This run uses the ASAP7 PDK with modified .lib files. The gates' delay, capacitance and power values were changed, so the results differ from those of the original ASAP7. The other PDK files (.lef, .gds, wire RC) are unchanged.

## config.mk

```make
export PLATFORM = asap7
export DESIGN_NAME = dram_fifo32_ctrl
export DESIGN_NICKNAME = d
export VERILOG_FILES = /design/src/rtl/dram_fifo32_ctrl.sv
export SDC_FILE = /design/constraint.sdc
export NUM_CORES = 1
export LEC_CHECK = 0
export BUFFER_PORTS_ARGS = -buffer_cell BUFx2_ASAP7_75t_R
export CAP_MARGIN = 5
export CORE_UTILIZATION = 50
export CORNER = TC
export DETAILED_ROUTE_END_ITERATION = 12
export PLACE_DENSITY = 0.82
export SYNTH_ARGS = -nofsm -noshare
export SYNTH_HDL_FRONTEND = slang
export SYNTH_SLANG_ARGS = --single-unit
export TC_NLDM_LIB_FILES = /design/modified/asap7sc7p5t_AO_RVT_TT_nldm_211120.lib /design/modified/asap7sc7p5t_INVBUF_RVT_TT_nldm_220122.lib /design/modified/asap7sc7p5t_OA_RVT_TT_nldm_211120.lib /design/modified/asap7sc7p5t_SIMPLE_RVT_TT_nldm_211120.lib /design/modified/asap7sc7p5t_SEQ_RVT_TT_nldm_220123.lib
```

## constraint.sdc

```tcl
# times in ps, capacitances in fF
create_clock -name CLK -period 580 [get_ports CLK]
set_input_delay 116 -clock CLK [delete_from_list [all_inputs] [get_ports CLK]]
set_output_delay 116 -clock CLK [all_outputs]
set_load 5 [all_outputs]
```

## src/rtl/dram_fifo32_ctrl.sv

```systemverilog
// Pointer, flag and output-register stage for a 32-entry FIFO built on a
// 32-deep distributed RAM with asynchronous read and synchronous write.
module dram_fifo32_ctrl #(
  parameter int DW         = 16,
  parameter int AFULL_THR  = 28,
  parameter int AEMPTY_THR = 4
) (
  input  logic          CLK,
  input  logic          RST_N,
  input  logic          CLR,
  input  logic          PUSH,
  input  logic [DW-1:0] DIN,
  input  logic          POP,
  output logic [DW-1:0] DOUT,
  output logic          DVALID,
  output logic          FULL,
  output logic          EMPTY,
  output logic          ALMOST_FULL,
  output logic          ALMOST_EMPTY,
  output logic [5:0]    COUNT,
  output logic          OVERFLOW,
  output logic          UNDERFLOW,
  output logic          RAM_WE,
  output logic [4:0]    RAM_WADDR,
  output logic [4:0]    RAM_RADDR,
  output logic [DW-1:0] RAM_DI,
  input  logic [DW-1:0] RAM_DO
);

  localparam logic [6:0] AFULL_T  = 7'(AFULL_THR);
  localparam logic [6:0] AEMPTY_T = 7'(AEMPTY_THR);

  logic [5:0]    wr_ptr;
  logic [5:0]    rd_ptr;
  logic [5:0]    occupancy;
  logic          full;
  logic          empty;
  logic          push_ok;
  logic          pop_ok;
  logic [DW-1:0] dout_q;
  logic          dvalid_q;
  logic          overflow_q;
  logic          underflow_q;

  // Flags come only from the registered pointers; the 6th bit tells full from empty.
  always_comb begin
    occupancy = wr_ptr - rd_ptr;
    empty     = (wr_ptr == rd_ptr);
    full      = (wr_ptr[4:0] == rd_ptr[4:0]) && (wr_ptr[5] != rd_ptr[5]);
    push_ok   = PUSH && !full;
    pop_ok    = POP && !empty;
  end

  always_ff @(posedge CLK or negedge RST_N) begin
    if (!RST_N) begin
      wr_ptr      <= '0;
      rd_ptr      <= '0;
      dout_q      <= '0;
      dvalid_q    <= 1'b0;
      overflow_q  <= 1'b0;
      underflow_q <= 1'b0;
    end else if (CLR) begin
      wr_ptr      <= '0;
      rd_ptr      <= '0;
      dout_q      <= '0;
      dvalid_q    <= 1'b0;
      overflow_q  <= 1'b0;
      underflow_q <= 1'b0;
    end else begin
      if (push_ok) begin
        wr_ptr <= wr_ptr + 6'd1;
      end
      if (pop_ok) begin
        rd_ptr   <= rd_ptr + 6'd1;
        dout_q   <= RAM_DO;
        dvalid_q <= 1'b1;
      end else begin
        dvalid_q <= 1'b0;
      end
      if (PUSH && full) begin
        overflow_q <= 1'b1;
      end
      if (POP && empty) begin
        underflow_q <= 1'b1;
      end
    end
  end

  // The write strobe is gated by reset and clear so a discarded request never lands in RAM.
  always_comb begin
    RAM_WE       = push_ok && RST_N && !CLR;
    RAM_WADDR    = wr_ptr[4:0];
    RAM_RADDR    = rd_ptr[4:0];
    RAM_DI       = DIN;
    COUNT        = occupancy;
    FULL         = full;
    EMPTY        = empty;
    ALMOST_FULL  = ({1'b0, occupancy} >= AFULL_T);
    ALMOST_EMPTY = ({1'b0, occupancy} <= AEMPTY_T);
    DOUT         = dout_q;
    DVALID       = dvalid_q;
    OVERFLOW     = overflow_q;
    UNDERFLOW    = underflow_q;
  end

endmodule
```

## asap7_excerpts/config.mk

```make
# From asap7/config.mk (excerpt)
# The design's config.mk overrides what is set with ?=.
export DONT_USE_CELLS          = *x1p*_ASAP7* *xp*_ASAP7*
export DONT_USE_CELLS          += SDF* ICG*
export IO_PLACER_H             ?= M4
export IO_PLACER_V             ?= M5
export MIN_ROUTING_LAYER       ?= M2
export MIN_CLK_ROUTING_LAYER   ?= M4
export MAX_ROUTING_LAYER       ?= M7
```

## asap7_excerpts/tech.lef

```lef
# From asap7/lef/asap7_tech_1x_201209.lef (excerpt)
LAYER M2
  TYPE ROUTING ;
  DIRECTION HORIZONTAL ;
  WIDTH 0.018 ;
  PITCH 0.045 0.036 ;
END M2
LAYER M3
  TYPE ROUTING ;
  DIRECTION VERTICAL ;
  PITCH 0.036 ;
  WIDTH 0.018 ;
END M3
LAYER M4
  TYPE ROUTING ;
  DIRECTION HORIZONTAL ;
  PITCH 0.048 ;
  WIDTH 0.024 ;
END M4
LAYER M5
  TYPE ROUTING ;
  DIRECTION VERTICAL ;
  PITCH 0.048 ;
  WIDTH 0.024 ;
END M5
LAYER M6
  TYPE ROUTING ;
  DIRECTION HORIZONTAL ;
  PITCH 0.064 ;
  WIDTH 0.032 ;
END M6
LAYER M7
  TYPE ROUTING ;
  DIRECTION VERTICAL ;
  PITCH 0.064 ;
  WIDTH 0.032 ;
  TYPE ROUTING ;
  DIRECTION VERTICAL ;
END M7
# From asap7/lef/asap7sc7p5t_28_R_1x_220121a.lef (excerpt)
SITE asap7sc7p5t
  CLASS CORE ;
  SIZE 0.054 BY 0.270 ;
END asap7sc7p5t
```

## asap7_excerpts/setRC.tcl

```tcl
# From asap7/setRC.tcl (excerpt)
# Resistance in kohm and capacitance in fF, per um of wire. Final timing uses extracted values instead.
set_layer_rc -layer M2 -resistance 4.62311E-02 -capacitance 1.84542E-01
set_layer_rc -layer M3 -resistance 3.63251E-02 -capacitance 1.53955E-01
set_layer_rc -layer M4 -resistance 2.03083E-02 -capacitance 1.89434E-01
set_layer_rc -layer M5 -resistance 1.93005E-02 -capacitance 1.71593E-01
set_layer_rc -layer M6 -resistance 1.18619E-02 -capacitance 1.76146E-01
set_layer_rc -layer M7 -resistance 1.25311E-02 -capacitance 1.47030E-01
set_wire_rc -signal -resistance 3.23151E-02 -capacitance 1.73323E-01
set_wire_rc -clock -resistance 5.13971E-02 -capacitance 1.44549E-01
```

## asap7_excerpts/modified/cells.lib

```liberty
/* modified .lib: these are not the original PDK's values */
/* An excerpt, not the whole library; the values are the modified ones that the flow read. It holds,
   for a selection of cell families, the type with the most total area after synthesis of the first
   run. Some cells of the worst setup path after layout of the first run are included. Some of that
   path's arcs have their delay table, with only the index points near the path's slews and loads.
   Where several tables fit an arc's edges, the slowest sets its delay; tables that set no delay on
   this path are left out. Further tables are examples, with their first few index points only. All
   files have the units and conditions of the first. Other cells, attributes and tables are omitted.
   */
/* /design/modified/asap7sc7p5t_AO_RVT_TT_nldm_211120.lib (modified) */
library (asap7sc7p5t_AO_RVT_TT_nldm_211120) {
  delay_model : table_lookup;
  capacitive_load_unit (1,ff);
  leakage_power_unit : "1pW";
  time_unit : "1ps";
  voltage_unit : "1V";
  nom_voltage : 0.7;
  lu_table_template (delay_template_7x7_x1) {
    variable_1 : input_net_transition;
    variable_2 : total_output_net_capacitance;
  }
  power_lut_template (power_template_7x7_x1) {
    variable_1 : input_transition_time;
    variable_2 : total_output_net_capacitance;
  }
  cell (AO22x1_ASAP7_75t_R) {
    area : 0.13122;
    leakage_power () {
      value : 121.739;
    }
    pin (Y) {
      direction : output;
      function : "(A1 * A2) + (B1 * B2)";
      internal_power () {
        related_pin : "B2";
        when : "(!A1 * !A2 * B1)";
        rise_power (power_template_7x7_x1) {
          index_1 ("5, 10");
          index_2 ("0.72, 1.44, 2.88");
          values ( \
            "0.167036, 0.173882, 0.18036", \
            "0.162481, 0.168628, 0.175252" \
          );
        }
      }
    }
    pin (A1) {
      direction : input;
      capacitance : 0.481539;
      rise_capacitance : 0.481539;
      fall_capacitance : 0.480829;
    }
    pin (A2) {
      direction : input;
      capacitance : 0.527063;
      rise_capacitance : 0.521494;
      fall_capacitance : 0.527063;
    }
    pin (B1) {
      direction : input;
      capacitance : 0.512042;
      rise_capacitance : 0.512042;
      fall_capacitance : 0.50515;
    }
    pin (B2) {
      direction : input;
      capacitance : 0.54624;
      rise_capacitance : 0.54624;
      fall_capacitance : 0.545978;
    }
  }
  cell (AO32x1_ASAP7_75t_R) {
    area : 0.11664;
    pin (Y) {
      direction : output;
      function : "(A1 * A2 * A3) + (B1 * B2)";
      timing () {
        related_pin : "A2";
        timing_sense : positive_unate;
        timing_type : combinational;
        when : "(A1 * A3 * B1 * !B2)";
        cell_fall (delay_template_7x7_x1) {
          index_1 ("20, 40");
          index_2 ("0.72, 1.44, 2.88");
          values ( \
            "28.0254, 31.0362, 36.0507", \
            "32.4759, 35.4942, 40.5267" \
          );
        }
      }
    }
    pin (A1) {
      direction : input;
      capacitance : 0.648095;
      rise_capacitance : 0.643079;
      fall_capacitance : 0.648095;
    }
    pin (A2) {
      direction : input;
      capacitance : 0.537765;
      rise_capacitance : 0.537765;
      fall_capacitance : 0.533005;
    }
    pin (A3) {
      direction : input;
      capacitance : 0.600272;
      rise_capacitance : 0.600272;
      fall_capacitance : 0.594756;
    }
    pin (B1) {
      direction : input;
      capacitance : 0.571536;
      rise_capacitance : 0.571536;
      fall_capacitance : 0.571518;
    }
    pin (B2) {
      direction : input;
      capacitance : 0.517462;
      rise_capacitance : 0.517462;
      fall_capacitance : 0.510161;
    }
  }
}
/* /design/modified/asap7sc7p5t_INVBUF_RVT_TT_nldm_220122.lib (modified) */
library (asap7sc7p5t_INVBUF_RVT_TT_nldm_211120) {
  lu_table_template (delay_template_7x7_x1) {
    variable_1 : input_net_transition;
    variable_2 : total_output_net_capacitance;
  }
  power_lut_template (power_template_7x7_x1) {
    variable_1 : input_transition_time;
    variable_2 : total_output_net_capacitance;
  }
  cell (BUFx2_ASAP7_75t_R) {
    area : 0.0729;
    leakage_power () {
      value : 90.0412;
    }
    pin (Y) {
      direction : output;
      function : "A";
      timing () {
        related_pin : "A";
        timing_sense : positive_unate;
        timing_type : combinational;
        cell_fall (delay_template_7x7_x1) {
          index_1 ("5, 10");
          index_2 ("1.44, 2.88, 5.76");
          values ( \
            "15.8833, 18.5052, 23.0312", \
            "17.3327, 19.9732, 24.4998" \
          );
        }
      }
      internal_power () {
        related_pin : "A";
        rise_power (power_template_7x7_x1) {
          index_1 ("5, 10");
          index_2 ("1.44, 2.88");
          values ( \
            "0.196386, 0.205778", \
            "0.192267, 0.200879" \
          );
        }
      }
    }
    pin (A) {
      direction : input;
      capacitance : 0.560993;
      rise_capacitance : 0.560993;
      fall_capacitance : 0.560941;
    }
  }
  cell (INVx1_ASAP7_75t_R) {
    area : 0.04374;
    leakage_power () {
      value : 50.1356;
    }
    pin (Y) {
      direction : output;
      function : "!A";
    }
    pin (A) {
      direction : input;
      capacitance : 0.700519;
      rise_capacitance : 0.700519;
      fall_capacitance : 0.700201;
    }
  }
  cell (INVx2_ASAP7_75t_R) {
    area : 0.05832;
    pin (Y) {
      direction : output;
      function : "!A";
      timing () {
        related_pin : "A";
        timing_sense : negative_unate;
        timing_type : combinational;
        cell_fall (delay_template_7x7_x1) {
          index_1 ("40, 80");
          index_2 ("1.44, 2.88, 5.76, 11.52");
          values ( \
            "17.6397, 24.1846, 33.9241, 48.6683", \
            "23.0152, 32.0685, 45.6967, 65.478" \
          );
        }
      }
    }
    pin (A) {
      direction : input;
      capacitance : 1.34788;
      rise_capacitance : 1.34788;
      fall_capacitance : 1.34652;
    }
  }
}
/* /design/modified/asap7sc7p5t_OA_RVT_TT_nldm_211120.lib (modified) */
library (asap7sc7p5t_OA_RVT_TT_nldm_211120) {
  lu_table_template (delay_template_7x7_x1) {
    variable_1 : input_net_transition;
    variable_2 : total_output_net_capacitance;
  }
  cell (OAI21x1_ASAP7_75t_R) {
    area : 0.11664;
    leakage_power () {
      value : 116.271;
    }
    pin (Y) {
      direction : output;
      function : "(!A1 * !A2) + (!B)";
      timing () {
        related_pin : "A1";
        timing_sense : negative_unate;
        timing_type : combinational;
        cell_rise (delay_template_7x7_x1) {
          index_1 ("5, 10");
          index_2 ("0.72, 1.44");
          values ( \
            "9.7117, 12.3905", \
            "11.1377, 13.8434" \
          );
        }
      }
    }
    pin (A1) {
      direction : input;
      capacitance : 1.10128;
      rise_capacitance : 1.10128;
      fall_capacitance : 1.08608;
    }
    pin (A2) {
      direction : input;
      capacitance : 0.942972;
      rise_capacitance : 0.942972;
      fall_capacitance : 0.942898;
    }
    pin (B) {
      direction : input;
      capacitance : 1.23818;
      rise_capacitance : 1.23606;
      fall_capacitance : 1.23818;
    }
  }
}
/* /design/modified/asap7sc7p5t_SIMPLE_RVT_TT_nldm_211120.lib (modified) */
library (asap7sc7p5t_SIMPLE_RVT_TT_nldm_211120) {
  lu_table_template (delay_template_7x7_x1) {
    variable_1 : input_net_transition;
    variable_2 : total_output_net_capacitance;
  }
  cell (AND3x1_ASAP7_75t_R) {
    area : 0.08748;
    leakage_power () {
      value : 75.57;
    }
    pin (Y) {
      direction : output;
      function : "(A * B * C)";
    }
    pin (A) {
      direction : input;
      capacitance : 0.713604;
      rise_capacitance : 0.712813;
      fall_capacitance : 0.713604;
    }
    pin (B) {
      direction : input;
      capacitance : 0.669148;
      rise_capacitance : 0.669148;
      fall_capacitance : 0.654732;
    }
    pin (C) {
      direction : input;
      capacitance : 0.668271;
      rise_capacitance : 0.668271;
      fall_capacitance : 0.652525;
    }
  }
  cell (AND3x2_ASAP7_75t_R) {
    area : 0.10206;
    pin (Y) {
      direction : output;
      function : "(A * B * C)";
      timing () {
        related_pin : "C";
        timing_sense : positive_unate;
        timing_type : combinational;
        cell_rise (delay_template_7x7_x1) {
          index_1 ("20, 40, 80");
          index_2 ("1.44, 2.88");
          values ( \
            "45.9055, 52.1119", \
            "50.5799, 56.8571", \
            "57.9653, 64.3923" \
          );
        }
      }
    }
    pin (A) {
      direction : input;
      capacitance : 0.714454;
      rise_capacitance : 0.712891;
      fall_capacitance : 0.714454;
    }
    pin (B) {
      direction : input;
      capacitance : 0.666474;
      rise_capacitance : 0.666474;
      fall_capacitance : 0.652636;
    }
    pin (C) {
      direction : input;
      capacitance : 0.706778;
      rise_capacitance : 0.706778;
      fall_capacitance : 0.691958;
    }
  }
  cell (FAx1_ASAP7_75t_R) {
    area : 0.20412;
    leakage_power () {
      value : 193.092;
    }
    pin (CON) {
      direction : output;
      function : "(!A * !B) + (!A * !CI) + (!B * !CI)";
      timing () {
        related_pin : "CI";
        timing_sense : negative_unate;
        timing_type : combinational;
        when : "(!A * B)";
        cell_rise (delay_template_7x7_x1) {
          index_1 ("5, 10, 20");
          index_2 ("1.44, 2.88, 5.76");
          values ( \
            "29.2306, 42.9359, 70.0838", \
            "31.0531, 44.7697, 72.1724", \
            "34.7794, 48.4772, 75.8316" \
          );
        }
      }
    }
    pin (SN) {
      direction : output;
      function : "(A * B * !CI) + (A * !B * CI) + (!A * B * CI) + (!A * !B * !CI)";
    }
    pin (A) {
      direction : input;
      capacitance : 2.33851;
      rise_capacitance : 2.33381;
      fall_capacitance : 2.33851;
    }
    pin (B) {
      direction : input;
      capacitance : 2.55579;
      rise_capacitance : 2.5547;
      fall_capacitance : 2.55579;
    }
    pin (CI) {
      direction : input;
      capacitance : 1.91291;
      rise_capacitance : 1.91014;
      fall_capacitance : 1.91291;
    }
  }
  cell (NAND2x1_ASAP7_75t_R) {
    area : 0.08748;
    leakage_power () {
      value : 103.096;
    }
    pin (Y) {
      direction : output;
      function : "(!A) + (!B)";
      timing () {
        related_pin : "A";
        timing_sense : negative_unate;
        timing_type : combinational;
        cell_rise (delay_template_7x7_x1) {
          index_1 ("5, 10");
          index_2 ("0.72, 1.44, 2.88");
          values ( \
            "9.23562, 11.8738, 17.0193", \
            "10.7623, 13.4871, 18.6154" \
          );
        }
      }
    }
    pin (A) {
      direction : input;
      capacitance : 1.21793;
      rise_capacitance : 1.21793;
      fall_capacitance : 1.17338;
    }
    pin (B) {
      direction : input;
      capacitance : 1.21811;
      rise_capacitance : 1.21628;
      fall_capacitance : 1.21811;
    }
  }
  cell (NOR2x1_ASAP7_75t_R) {
    area : 0.08748;
    leakage_power () {
      value : 96.8341;
    }
    pin (Y) {
      direction : output;
      function : "(!A * !B)";
      timing () {
        related_pin : "A";
        timing_sense : negative_unate;
        timing_type : combinational;
        cell_fall (delay_template_7x7_x1) {
          index_1 ("20, 40");
          index_2 ("0.72, 1.44");
          values ( \
            "20.3549, 24.4759", \
            "26.9827, 32.765" \
          );
        }
      }
    }
    pin (A) {
      direction : input;
      capacitance : 1.15156;
      rise_capacitance : 1.1083;
      fall_capacitance : 1.15156;
    }
    pin (B) {
      direction : input;
      capacitance : 1.16976;
      rise_capacitance : 1.16976;
      fall_capacitance : 1.16692;
    }
  }
  cell (OR2x2_ASAP7_75t_R) {
    area : 0.08748;
    pin (Y) {
      direction : output;
      function : "(A) + (B)";
      timing () {
        related_pin : "B";
        timing_sense : positive_unate;
        timing_type : combinational;
        cell_rise (delay_template_7x7_x1) {
          index_1 ("40, 80");
          index_2 ("1.44, 2.88");
          values ( \
            "35.9187, 40.2499", \
            "45.5325, 50.0294" \
          );
        }
      }
    }
    pin (A) {
      direction : input;
      capacitance : 0.511784;
      rise_capacitance : 0.500413;
      fall_capacitance : 0.511784;
    }
    pin (B) {
      direction : input;
      capacitance : 0.525972;
      rise_capacitance : 0.525972;
      fall_capacitance : 0.524755;
    }
  }
  cell (OR3x1_ASAP7_75t_R) {
    area : 0.08748;
    leakage_power () {
      value : 61.2476;
    }
    pin (Y) {
      direction : output;
      function : "(A) + (B) + (C)";
    }
    pin (A) {
      direction : input;
      capacitance : 0.597424;
      rise_capacitance : 0.597424;
      fall_capacitance : 0.595306;
    }
    pin (B) {
      direction : input;
      capacitance : 0.558593;
      rise_capacitance : 0.54716;
      fall_capacitance : 0.558593;
    }
    pin (C) {
      direction : input;
      capacitance : 0.558881;
      rise_capacitance : 0.546383;
      fall_capacitance : 0.558881;
    }
  }
  cell (TIEHIx1_ASAP7_75t_R) {
    area : 0.04374;
    leakage_power () {
      value : 0.982053;
    }
    pin (H) {
      direction : output;
      function : "1";
    }
  }
  cell (XNOR2x2_ASAP7_75t_R) {
    area : 0.16038;
    leakage_power () {
      value : 286.21;
    }
    pin (Y) {
      direction : output;
      function : "(A * B) + (!A * !B)";
      timing () {
        related_pin : "A";
        timing_sense : positive_unate;
        timing_type : combinational;
        when : "B";
        cell_rise (delay_template_7x7_x1) {
          index_1 ("5, 10");
          index_2 ("1.44, 2.88, 5.76");
          values ( \
            "30.1645, 35.2553, 43.9976", \
            "31.755, 36.845, 45.5891" \
          );
        }
      }
    }
    pin (A) {
      direction : input;
      capacitance : 1.06992;
      rise_capacitance : 1.06523;
      fall_capacitance : 1.06992;
    }
    pin (B) {
      direction : input;
      capacitance : 1.03438;
      rise_capacitance : 1.03438;
      fall_capacitance : 0.919347;
    }
  }
}
/* /design/modified/asap7sc7p5t_SEQ_RVT_TT_nldm_220123.lib (modified) */
library (asap7sc7p5t_SEQ_RVT_TT_nldm_220123) {
  lu_table_template (delay_template_7x7) {
    variable_1 : input_net_transition;
    variable_2 : total_output_net_capacitance;
  }
  power_lut_template (passive_power_template_7x1) {
    variable_1 : input_transition_time;
  }
  cell (DFFASRHQNx1_ASAP7_75t_R) {
    area : 0.37908;
    leakage_power () {
      value : 170.247;
    }
    pin (QN) {
      direction : output;
      function : "IQN";
      timing () {
        related_pin : "CLK";
        timing_sense : non_unate;
        timing_type : rising_edge;
        cell_rise (delay_template_7x7) {
          index_1 ("10, 20, 40");
          index_2 ("1.44, 2.88");
          values ( \
            "80.8919, 92.7553", \
            "85.5799, 97.4305", \
            "93.3128, 105.179" \
          );
        }
      }
    }
    pin (CLK) {
      direction : input;
      capacitance : 0.472157;
      rise_capacitance : 0.472157;
      fall_capacitance : 0.470318;
      internal_power () {
        when : "(!D * !RESETN * !SETN * !QN)";
        rise_power (passive_power_template_7x1) {
          index_1 ("5, 10, 20");
          values ( \
            "0.38984, 0.385598, 0.378473" \
          );
        }
      }
    }
    pin (D) {
      direction : input;
      capacitance : 0.572913;
      rise_capacitance : 0.572913;
      fall_capacitance : 0.56993;
    }
    pin (RESETN) {
      direction : input;
      capacitance : 0.754586;
      rise_capacitance : 0.754586;
      fall_capacitance : 0.75207;
    }
    pin (SETN) {
      direction : input;
      capacitance : 1.10104;
      rise_capacitance : 1.09878;
      fall_capacitance : 1.10104;
    }
    ff (IQN,IQNN) {
      clear : "!SETN";
      clocked_on : "CLK";
      next_state : "!D";
      preset : "!RESETN";
    }
  }
}
```

# results with the modified .lib
After elaboration in Yosys (flattened, before gate mapping) --
Index checks and enable logic that the tools add are counted.
Storage, ports and cells: input port bits 37, bits in registers 31, word-level logic and storage cells 40
Operators by class: magnitude comparators 2, add/sub/neg operators 3, muxes and demuxes 12, reductions and logical operators 14, equality and inequality tests 3
Operators with widths (number):
- two-way mux 16 bit | 2
- two-way mux 6 bit | 4
- adder 6 x 1 -> 6 bit, second input constant | 2
- nonzero test 2 bit | 4
- logical AND 1 bit | 7
- == test 6 bit | 1
- greater-or-equal comparator 6 x 5 -> 1 bit, second input constant | 1
- less-or-equal comparator 6 x 3 -> 1 bit, second input constant | 1
- two-way mux 1 bit | 6
- subtractor 6 bit | 1
- == test 5 bit | 1
- logical NOT 1 bit | 3
- inequality test 1 bit | 1

Depth between registers and ports, before layout --
Gate-level depths: netlist of the first run.
depth in word-level cells 6, depth in mapped cells 9, depth with buffers taken out 8

Worst setup path before layout of the first run --
No wires, ideal clock.
kind register -> output, start point register rd_ptr[0], end point output port ALMOST_FULL, buffers on the path 1, arrival time 430.5 ps, stages on the path, launching flop included 10, slack 33.5 ps, required time 464.0 ps, cells stage by stage DFFASRHQNx1 -> BUFx3 -> INVx1 -> AND2x2 -> FAx1 -> AND2x2 -> AO221x1 -> AND3x1 -> NOR2x1 -> AO32x1
On the way: cells in the longest elaborated chain, start to end 2
RTL lines:
- start, declared | RTL line 34 | logic [5:0] rd_ptr;
- start signal, assigned | RTL line 74 | rd_ptr <= rd_ptr + 6'd1;
- subtractor 6 bit | RTL line 47 | occupancy = wr_ptr - rd_ptr;
- via COUNT[4] | RTL line 20 | output logic [5:0] COUNT,
- greater-or-equal comparator 6 x 5 -> 1 bit | RTL line 98 | ALMOST_FULL = ({1'b0, occupancy} >= AFULL_T);
- end, declared | RTL line 18 | output logic ALMOST_FULL,
The timed path passes the listed nets, and every way through them passes these cells.

Final worst setup path of the first run --
start point register rd_ptr[0], end point output port ALMOST_FULL
On the way: cells in the longest elaborated chain, start to end 2
RTL lines (RTL line):
- subtractor 6 bit | 47
- greater-or-equal comparator 6 x 5 -> 1 bit | 98
No other way between the ends.

Use of the excerpt's cells after synthesis of the first run --
Instances and area:
- DFFASRHQNx1 | number 31, area 11.751 um2
- BUFx2 | number 33, area 2.406 um2
- AO22x1 | number 16, area 2.100 um2
- INVx1 | number 31, area 1.356 um2
- XNOR2x2 | number 8, area 1.283 um2
- AND3x1 | number 10, area 0.875 um2
- NOR2x1 | number 8, area 0.700 um2
- NAND2x1 | number 7, area 0.612 um2
- AO32x1 | number 4, area 0.467 um2
- OAI21x1 | number 4, area 0.467 um2
- OR3x1 | number 5, area 0.437 um2
- AND3x2 | number 3, area 0.306 um2
- FAx1 | number 1, area 0.204 um2
- INVx2 | number 2, area 0.117 um2
- OR2x2 | number 1, area 0.087 um2
- TIEHIx1 | number 1, area 0.044 um2
- types not in the excerpt (18) | number 42, area 5.234 um2
- total | number 207, area 28.446 um2

Slew, load and delay along the final worst setup path of the first run --
With extracted wires. A load is pins plus wire; the timer also models wire resistance, so a delay can differ from the table's value at that load.
Start of the path: kind register -> output, clock arrival at the launching flip-flop 43.1 ps
Arc by arc:
- DFFASRHQNx1 | pins CLK->QN, edge in and out rise->rise, input wire delay 0.0 ps, input slew 26.5 ps, fanout 2, load 2.19 fF, arc delay 94.2 ps
- INVx2 | pins A->Y, edge in and out rise->fall, input wire delay 0.2 ps, input slew 46.6 ps, fanout 5, load 4.31 fF, arc delay 30.5 ps
- AND2x4 | pins B->Y, edge in and out fall->fall, input wire delay 0.4 ps, input slew 36.8 ps, fanout 1, load 1.95 fF, arc delay 41.0 ps
- FAx1 | pins CI->CON, edge in and out fall->rise, input wire delay 0.1 ps, input slew 13.0 ps, fanout 3, load 1.96 fF, arc delay 37.1 ps
- OR2x2 | pins B->Y, edge in and out rise->rise, input wire delay 0.1 ps, input slew 77.3 ps, fanout 1, load 0.72 fF, arc delay 42.7 ps
- AO221x1 | pins B1->Y, edge in and out rise->rise, input wire delay 0.0 ps, input slew 14.4 ps, fanout 2, load 2.08 fF, arc delay 28.5 ps
- AND3x2 | pins C->Y, edge in and out rise->rise, input wire delay 0.1 ps, input slew 23.1 ps, fanout 2, load 2.26 fF, arc delay 50.1 ps
- NOR2x1 | pins A->Y, edge in and out rise->fall, input wire delay 0.1 ps, input slew 27.3 ps, fanout 2, load 1.26 fF, arc delay 26.3 ps
- AO32x1 | pins A2->Y, edge in and out fall->fall, input wire delay 0.1 ps, input slew 26.3 ps, fanout 1, load 0.59 fF, arc delay 28.9 ps
- BUFx2 | pins A->Y, edge in and out fall->fall, input wire delay 0.0 ps, input slew 9.6 ps, fanout 1, load 5.11 fF, arc delay 23.1 ps
At the end point: arrival time 447.1 ps, required time 464.0 ps, slack 16.9 ps

# results with the modified .lib
==> results of run 1 <==
flip-flops by register name, indices dropped and copies added, names as in the netlist:
signal,cells
rd_ptr,6
wr_ptr,6
OVERFLOW,1
DOUT,16
UNDERFLOW,1
DVALID,1
routing by layer:
layer	vias to the layer above	GRT usage (%)
M1	761	-
M2	1077	16.0
M3	133	14.3
M4	69	3.08
M5	4	3.41
M6	0	0.147
M7	-	0
worst paths after layout:
kind                               end  slack [ps]      start  cells past startpoint
max reg2reg                    DOUT[0]         154  rd_ptr[2]                      6
min                            DOUT[8]          78  RAM_DO[8]                      2
max                        ALMOST_FULL          17  rd_ptr[0]                      9
min reg2reg                    DOUT[9]          88    DOUT[9]                      2
max in group asynchronous    wr_ptr[1]         473      RST_N                      2
min in group asynchronous    rd_ptr[4]          78      RST_N                      2
cells by family (layout without fill, tap and decap cells):
family	after synthesis	in the layout	share of synthesized area, %
buf+inv	72	111	16.2
simple gates	46	46	15.1
compound gates	45	45	20.4
flops	31	31	41.3
xor+xnor	10	10	5.64
fa+ha+maj	2	2	1.18
other cells	1	31	0.154
critical path: stages, from the launching register on:
cell	delay (ps)
DFFASRHQNx1	94
INVx2	30
AND2x4	41
FAx1	37
OR2x2	43
AO221x1	29
AND3x2	50
NOR2x1	26
AO32x1	29
BUFx2	23
layout make-up:
| cell class | instances | area, µm² |
|---|---|---|
| clock buffers | 8 | 1.04 |
| inverters | 33 | 1.49 |
| repair buffers | 70 | 5.25 |
| well taps | 54 | 1.57 |
| tie cells | 31 | 1.36 |
| multi-input cells | 103 | 12.1 |
| fillers | 319 | 20.1 |
| flip-flops and latches | 31 | 11.8 |
placed cells by master (no fill, tap or decap), types with 2 or more instances in the layout:
master and instances:
BUFx2 65, DFFASRHQNx1 31, TIEHIx1 31, INVx1 30, AO22x1 16, BUFx3 10, AND3x1 9, AO21x1 9
XNOR2x2 8, NOR2x1 8, NAND2x1 7, AND2x2 6, OR3x1 5, AND3x2 4, AO32x1 4, OAI21x1 4
INVx2 3, AO221x1 3, AO222x2 2, XOR2x2 2, NAND3x1 2, AND2x4 2, AO31x2 2, OR4x1 2
BUFx8 2
timing repair:
action                     CTS  global route
setup buffers                0             4
pin swaps                    1             2
setup endpoints to repair    1             1
hold buffers                 0             0
resized for setup            1             2
report_power, final:
group          total, µW  internal (µW)  switching [µW]
sequential          70.6           68.1            2.48
clock               58.5           36.0            22.5
combinational       91.6           42.1            49.5
total                221            146            74.5
metrics by stage:
step / utilization [%] / instances / hold WS (ps) / total power (µW) / setup WS, ps
floorplan: - / 237 / 86.6 / 146 / 33.5
global placement: 60.5 / 318 / 89.3 / 160 / 58.4
detailed placement: 60.5 / 318 / 89.7 / 161 / 45.3
CTS: 62.4 / 326 / 76.5 / 218 / 2.30
global route: 63.2 / 330 / 72.6 / 227 / 1.01
finish: 63.2 / 330 / 78.0 / 221 / 16.9
==> impl_results.md, run 1 <==
- Status: completed
- Initial Util: 52.0%
- Num CTS Buffers: 5
- Residual DRC: 0
- Gate Count Post-Synth: 207
- PortBufs: 60
- Slew headroom: 64.6%
- Clk Latency, worst-skew pair: 43 ps
- Rows: 27
- Leading area contributor after synthesis: DFFASRHQNx1
- Pre-antenna DRT Iters: 3
- Wirelength, routed: 553 µm
- Netlist Area Pre-Place: 28.4 µm²
- CTS tree: done
- Kind of critical path: flop to output port
- HP Class: primary input to flop
- Fraction of layout cells with a size suffix above 1: 40.6%
- Clock Sinks: 31
- Die span in y: 9.54 µm
- RSZ-0062 raised after global routing: no
- First-pass GRT wire length: 853 µm
- Io pins: 93
- Layout area overhead: 21.5%
- Area of the core: 54.7 µm²
- Final Cycle Share: 97.1%
- Antenna Nets Post-Route: 0
- Commonest cells in the netlist: BUFx2, DFFASRHQNx1, INVx1
- GRT Util Overall: 7.51%
- Static Leakage: 0.0214 µW
- CTS Buffer Depth: 2
- Skew final: 3.74 ps
- Post-Layout Inst Area: 34.6 µm²
- Routed vias: 2,044
- M3 wire length: 259 µm
- Placer Congestion: 0.506
- Nature of the critical path startpoint: flop
- Crit-path max FO: 5
- Fmax: 1780 MHz
- Die ar.: 91.0 µm²
- Die Wd: 9.54 µm
- Setup violators final: 0
- Placed inst area: 33.1 µm²
- Diode count: 0
- Slew of the pin with the lowest slew margin: 113 ps
- Net count, final: 313
- HPWL Detailed: 438 µm
- Post-synth ARST share: 100%
- WL/cell: 1.68 µm
- Max Cap Viol: 0
- Clk root buf: BUFx2
- Mean post-synth cell area: 0.137 µm²
- Hold Fails Final Rpt: 0
- Pwr dens: 6380 mW/mm²
- Routed wl M4: 54 µm
- Grt total ovfl: 0
- Vias in the first global route: 1,853
- Top-area cell type share of the netlist area: 41.3%
- Largest cells by area after synthesis: DFFASRHQNx1, BUFx2, AO22x1
- H-tree depth: 2
- Worst VDD drop: 0.00140 V
- DRT M2 WL: 193 µm
- Synth cell types: 34
- Clk slew on worst S/H paths: 27 ps
- Seq/Total Area, Yosys: 41.3%
- Largest net degree at the start of global routing: 32
- DR iter-0 viols: 63
- Critical path capture point type: output port
- Vias/cell: 6.19
- Final slew viol count: 0
- Worst Path Required: 464 ps
- Synth Warn #: 1
- CP Data Arrival Time: 447 ps
- #FFs+latches synth: 31
- Fin crit period: 563 ps
- Setup TNS Final: 0 ps
- Main synth FF type: DFFASRHQNx1
- Most numerous cell in the Yosys netlist: BUFx2
(Power assumes the default switching activity.)
==> run 2, diff against run 1 <==
--- a/config.mk
+++ b/config.mk
@@ -5,12 +5,13 @@
 export SDC_FILE = /design/constraint.sdc
 export NUM_CORES = 1
 export LEC_CHECK = 0
+export ABC_AREA = 1
 export BUFFER_PORTS_ARGS = -buffer_cell BUFx2_ASAP7_75t_R
 export CAP_MARGIN = 5
 export CORE_UTILIZATION = 50
 export CORNER = TC
 export DETAILED_ROUTE_END_ITERATION = 12
-export PLACE_DENSITY = 0.82
+export PLACE_DENSITY = 0.77
 export SYNTH_ARGS = -nofsm -noshare
 export SYNTH_HDL_FRONTEND = slang
 export SYNTH_SLANG_ARGS = --single-unit
# results with the modified .lib
==> run 2 against run 1 <==
Global-route usage decreased by 0.47 points. Clock skew increased by 0.52 ps. Fmax increased by 4.4%. Non-clock buffer count decreased by 2.
==> impl_results.md, run 2 <==
- Status: completed
- Kind of critical path: flop to output port
- CTS tree: done
- GRT Util Overall: 7.04% (-0.47 points)
- Vias in the first global route: 2,784 (+50%)
- Critical path launch point: rd_ptr[0]
- Antenna Nets Post-Route: 0 (unchanged)
- Setup violators final: 0 (unchanged)
- #FFs+latches synth: 31 (unchanged)
- Logic gate share of total power: 63.2% (+22 points)
- DP Worst Slack: 94.6 ps (+49.3 ps)
- Fraction of layout cells with a size suffix above 1: 36.3% (-4.3 points)
- Largest cells by area after synthesis: DFFASRHQNx1, NAND3x2, NAND2x1
- Die Wd: 11.7 µm (+22%)
- CP Data Arrival Time: 423 ps (-24 ps)
- Post-synth ARST share: 100% (unchanged)
- CTS Buffer Depth: 2 (unchanged)
- Initial Util: 51.4% (-0.62 points)
- Routed vias: 2,749 (+34%)
- Synth Warn #: 1 (unchanged)
- Mean post-synth cell area: 0.138 µm² (+0.45%)
- Clock Sinks: 31 (unchanged)
- Gate Count Post-Synth: 338 (+63%)
- Grt total ovfl: 0 (unchanged)
- Wirelength, routed: 744 µm (+35%)
- Total power: 348 µW (+58%)
- HPWL Detailed: 563 µm (+29%)
- Clk Latency, worst-skew pair: 44 ps (about the same)
- DR iter-0 viols: 28 (-56%)
- Cell mode on critical path: NAND2x1
- Fin crit period: 539 ps (-23.7 ps)
- Commonest cells in the netlist: NAND2x1, INVx1, OAI21x1
- Switching Share: 50.7% (+17 points)
- Netlist Area Pre-Place: 46.7 µm² (+64%)
- Seq/Total Area, Yosys: 25.2% (-16 points)
- Worst r2r dst: DOUT[8]
- Post-CTS Setup Bufs: 0 (unchanged)
- PortBufs: 60 (unchanged)
- Crit path buf inv count: 6 (+4)
- Nature of the critical path startpoint: flop
- Num CTS Buffers: 5 (unchanged)
- Layout area overhead: 9.50%
- Most common cell after layout, fill and taps aside: BUFx2
- Slowest cell on crit path: DFFASRHQNx1
- Net count, final: 434 (+39%)
- Synth cell types: 34 (unchanged)
- Hold buffer count at cts: 0 (unchanged)
- Max incr delay on CP: 80 ps (-14 ps)
- Residual DRC: 0 (unchanged)
- First-pass GRT wire length: 1260 µm (+47%)
- Final-layout fill cell count: 518 (+62%)
- Die span in y: 11.7 µm (+22%)
- Vias/cell: 5.89 (-5.0%)
- Pwr dens: 6800 mW/mm² (+6.6%)
- Setup TNS Final: 0 ps (unchanged)
- Hold Fails Final Rpt: 0 (unchanged)
- Logic depth of the worst path, buffers included: 12 (+3)
- H-tree depth: 2 (unchanged)
- Switching power of the nets: 176 µW (+140%)
- Post-CTS sizing: 0 (-1)
- Rows: 35 (+30%)
- Clock share of power: 12.1% (-14 points)
- Reg power frac: 24.6% (-7.4 points)
- Area of the core: 90.8 µm² (+66%)
- Largest register FFs: 16 (unchanged)
- Skew final: 4.26 ps (+0.520 ps)
- Most numerous cell in the Yosys netlist: NAND2x1
- Diode count: 0 (unchanged)
- Reg2reg path depth: 7 (+1)
- Power Internal: 171 µW (+17%)
- Placer Congestion: 0.515 (+1.6%)
- Top-area cell type share of the netlist area: 25.2% (-16 points)
- Max Cap Viol: 0 (unchanged)
- Clk slew on worst S/H paths: 30 ps (+3 ps)
- WL/cell: 1.59 µm (-4.9%)
- Pre-antenna DRT Iters: 3 (unchanged)
- HP Class: primary input to asynchronous set/reset pin
- Worst setup path endpoint: ALMOST_FULL
- Final slew viol count: 0 (unchanged)
- Worst Path Required: 464 ps (about the same)
- Clk root buf: BUFx2
- Slew headroom: 42.8% (-22 points)
- Leading area contributor after synthesis: DFFASRHQNx1
- Fin worst setup slack: 40.6 ps (+23.7 ps)
- Crit-path max FO: 5 (unchanged)
- Critical path capture point type: output port
- Commonest non-fill, non-tap cells in the layout: BUFx2, NAND2x1, INVx1
- Hold Slack: 67.6 ps (-10.3 ps)
- R2R Setup Slk: 167 ps (+14 ps)
- FF-to-FF Start: rd_ptr[1]
- Worst VDD drop: 0.00296 V (+110%)
- Fmax: 1850 MHz (+4.4%)
- Largest net degree at the start of global routing: 43 (+34%)
- Main synth FF type: DFFASRHQNx1
- Crit path max-delay family: buffers and inverters
- RSZ-0062 raised after global routing: no
- Final Cycle Share: 93.0% (-4.1 points)
- Io pins: 93 (unchanged)
- CP Cell Sequence: BUFx3 > INVx8 > NAND2x1 > INVx1 > FAx1 > INVx1 > NAND2x1 > AND2x2 > INVx2 > NAND2x1 > OAI21x1 > BUFx2
- Slew of the pin with the lowest slew margin: 183 ps (+69.9 ps)
- Static Leakage: 0.0343 µW (+60%)
- Die ar.: 136 µm² (+49%)
run 2: changes by cell type in the layout (fill, tap and decap cells not counted), sizes merged, moves of 7 or more:
cell   previous run  this run
NAND2             7        79
AND3             13         3
AO22             16         0
AND2              8         1
OAI21             4        36
INV              33        65
AOI21             1        10
NAND3             2        36
run 2: power groups by stage:
| stage | Combinational (µW) | Clock [µW] | Sequential [µW] |
|---|---|---|---|
| 5_1_grt | 230 | 44.4 | 86.1 |
| 2_1_floorplan | 210 | 0 | 84.9 |
| 3_5_place_dp | 222 | 0 | 87.8 |
| 4_1_cts | 222 | 42.4 | 85.6 |
| 6_report | 220 | 42.2 | 85.6 |
| 3_3_place_gp | 221 | 0 | 87.8 |
run 2: metal layers:
metal | track usage (%) | vias to the layer above | wire length, µm
M7 | 0 | - | 0
M6 | 0.141 | 0 | 0
M5 | 1.84 | 8 | 28
M4 | 2.63 | 50 | 74
M3 | 14.5 | 131 | 364
M2 | 15.2 | 1484 | 276
M1 | - | 1076 | -
run 2: stage by stage:
stage               area, µm²  cells  util, %
detailed placement       50.4    459     55.5
global route             51.1    467     56.2
finish                   51.1    467     56.2
floorplan                48.0    368        -
global placement         50.4    459     55.5
CTS                      51.1    467     56.2
run 2: area by class of cell:
class	count	area [µm²]	area share (%)
tap	70	2.04	4.00
timing repair buffer	68	5.19	10.2
inverter	63	3.85	7.53
clock buffer	6	0.539	1.06
clock inverter	2	0.131	0.257
tie	31	1.36	2.65
multi-input combinational	196	26.2	51.3
sequential	31	11.8	23.0
run 2: worst min path at each step:
| stage | startpoint | end | slack (ps) | depth (start not counted) |
|---|---|---|---|---|
| 6_report | RST_N | DOUT[11] | 68 | 1 |
| 3_3_place_gp | OVERFLOW | OVERFLOW | 79 | 1 |
| 4_1_cts | RST_N | DOUT[11] | 70 | 1 |
| 5_1_grt | RST_N | DOUT[11] | 70 | 1 |
| 3_5_place_dp | UNDERFLOW | UNDERFLOW | 80 | 1 |
| 2_1_floorplan | OVERFLOW | OVERFLOW | 77 | 1 |
run 2: kinds of logic after synthesis:
logic type,after synthesis,synth area share (%)
other,1,0.0938
AND/OR/NAND/NOR,127,38.2
flip-flops,31,25.2
buffers and inverters,110,18.5
adder cells (fa/ha/maj),2,0.719
AO/OA/AOI/OAI,63,15.9
XOR/XNOR,4,1.41
==> run 3, diff against run 2 <==
--- a/config.mk
+++ b/config.mk
@@ -8,10 +8,11 @@
 export ABC_AREA = 1
 export BUFFER_PORTS_ARGS = -buffer_cell BUFx2_ASAP7_75t_R
 export CAP_MARGIN = 5
-export CORE_UTILIZATION = 50
+export CORE_MARGIN = 2
+export CORE_UTILIZATION = 55
 export CORNER = TC
 export DETAILED_ROUTE_END_ITERATION = 12
-export PLACE_DENSITY = 0.77
+export PLACE_DENSITY = 0.83
 export SYNTH_ARGS = -nofsm -noshare
 export SYNTH_HDL_FRONTEND = slang
 export SYNTH_SLANG_ARGS = --single-unit
# results with the modified .lib
==> run 3 against run 2 <==
Die area grew 28%. Sequential share of layout area is the same. Final cell count shrank 0.86%. Fmax shrank 3.5%.
==> impl_results.md, run 3 (synthesis gave the netlist of run 2 again) <==
- Worst Path Required: 464 ps (about the same)
- Fmax: 1790 MHz (-3.5%)
- Finished Layout Cells: 463 (-0.86%)
- Setup TNS Final: 0 ps (unchanged)
- Reg2reg path depth: 5 (-2)
- Static Leakage: 0.0343 µW (+0.23%)
- Nature of the critical path startpoint: flop
- WL/cell: 1.74 µm (+9.3%)
- Vias/cell: 6.10 (+3.5%)
- Largest register FFs: 16 (unchanged)
- Slew of the pin with the lowest slew margin: 145 ps (-37.8 ps)
- Pre-antenna DRT Iters: 3 (unchanged)
- Die ar.: 175 µm² (+28%)
- Skew final: 4.41 ps (+0.146 ps)
- Vias in the first global route: 2,761 (-0.83%)
- R2R Setup Slk: 177 ps (+10 ps)
- Layout area overhead: 9.50% (unchanged)
- Commonest non-fill, non-tap cells in the layout: BUFx2, NAND2x1, INVx1
- Max Cap Viol: 0 (unchanged)
- Slew headroom: 54.6% (+12 points)
- Pwr dens: 6910 mW/mm² (+1.5%)
- Status: completed
- Placed cells: 455 (-0.87%)
- Post-CTS sizing: 0 (unchanged)
- CP Data Arrival Time: 443 ps (+20 ps)
- Post-CTS Setup Bufs: 0 (unchanged)
- Most common cell after layout, fill and taps aside: BUFx2
- CTS tree: done
- Initial Util: 57.4% (+6.0 points)
- Grt total ovfl: 0 (unchanged)
- Routed vias: 2,822 (+2.7%)
- Fin crit period: 559 ps (+19.6 ps)
- Hold Fails Final Rpt: 0 (unchanged)
- Placer Congestion: 0.518 (+0.74%)
- Placed inst area: 50.3 µm² (-0.23%)
- Hold buffer count at cts: 0 (unchanged)
- Num CTS Buffers: 5 (unchanged)
- PortBufs: 60 (unchanged)
- Diode count: 0 (unchanged)
- Rows: 33 (-5.7%)
- Fraction of layout cells with a size suffix above 1: 36.3% (unchanged)
- First-pass GRT wire length: 1350 µm (+7.0%)
- Clk root buf: BUFx2
- Wirelength, routed: 806 µm (+8.3%)
- CTS Buffer Depth: 2 (unchanged)
- Clk slew on worst S/H paths: 26 ps (-3 ps)
- Total power: 353 µW (+1.5%)
- Residual DRC: 0 (unchanged)
- Net count, final: 434 (unchanged)
- Final slew viol count: 0 (unchanged)
- Crit-path max FO: 4 (-1)
- Worst VDD drop: 0.00313 V (+5.9%)
- RSZ-0062 raised after global routing: no
- Die span in y: 13.2 µm (+13%)
- HP Class: primary input to asynchronous set/reset pin
- Kind of critical path: flop to output port
- H-tree depth: 2 (unchanged)
- Setup violators final: 0 (unchanged)
- Antenna Nets Post-Route: 0 (unchanged)
- Worst r2r dst: DOUT[5]
- Clock Sinks: 31 (unchanged)
- Die Wd: 13.2 µm (+13%)
- Critical path capture point type: output port
- HPWL Detailed: 633 µm (+12%)
- DR iter-0 viols: 34 (+21%)
- Area of the core: 81.3 µm² (-10%)
- FF-to-FF Start: rd_ptr[2]
- Io pins: 93 (unchanged)
- Largest net degree at the start of global routing: 37 (-14%)
- Clk Latency, worst-skew pair: 44 ps (about the same)
- Final Cycle Share: 96.4% (+3.4 points)
- GRT Util Overall: 5.70% (-1.3 points)
- Post-Layout Inst Area: 51.1 µm² (unchanged)
run 3: changes by cell type in the layout (fill, tap and decap cells not counted), sizes merged:
cell	previous run	this run
BUF	74	76
INV	65	63
run 3: layer usage:
layer,track usage [%],vias up,routed length [µm]
M5,1.60,10,36
M6,0.173,0,0
M3,11.4,150,384
M2,11.5,1529,287
M7,0,-,0
M1,-,1074,-
M4,3.11,59,97
run 3: cell type report:
class                           count  area (µm²)
Clock buffer                        8       0.787
Fill cell                         470        30.2
Inverter                           63        3.85
Multi-Input combinational cell    196        26.2
Sequential cell                    31        11.8
Tap cell                           66        1.92
Tie cell                           31        1.36
Timing Repair Buffer               68        5.19
run 3: power by group:
part           leakage [µW]  switching (µW)  total (µW)  internal, µW
clock              0.000585            22.6        47.5          24.8
sequential          0.00282            5.00        83.7          78.7
combinational        0.0309             148         222          73.6
run 3: how the worst max path moves through the flow:
stage          depth (start not counted)           to  startpoint
4_1_cts                               12  ALMOST_FULL   rd_ptr[0]
2_1_floorplan                         11  ALMOST_FULL   rd_ptr[0]
3_3_place_gp                          12  ALMOST_FULL   rd_ptr[0]
5_1_grt                               12  ALMOST_FULL   rd_ptr[0]
6_report                              12  ALMOST_FULL   rd_ptr[0]
3_5_place_dp                          12  ALMOST_FULL   rd_ptr[0]
run 3: per-stage QoR:
stage / utilization [%] / hold slack [ps] / setup WS, ps
3_5_place_dp: 61.9 / 80.7 / 73.3
2_1_floorplan: - / 76.8 / 92.0
6_report: 62.8 / 71.4 / 21.0
3_3_place_gp: 61.9 / 78.8 / 77.2
4_1_cts: 62.8 / 72.9 / 17.9
5_1_grt: 62.8 / 72.3 / 4.83
run 3: critical path, stage by stage (launching register included):
cell and delay [ps]:
DFFASRHQNx1 101, BUFx3 33, INVx8 16, NAND2x1 22
INVx1 27, FAx1 32, INVx1 38, AO21x1 31
AND2x2 36, INVx2 15, NAND2x1 10, OAI21x1 11
BUFx2 25
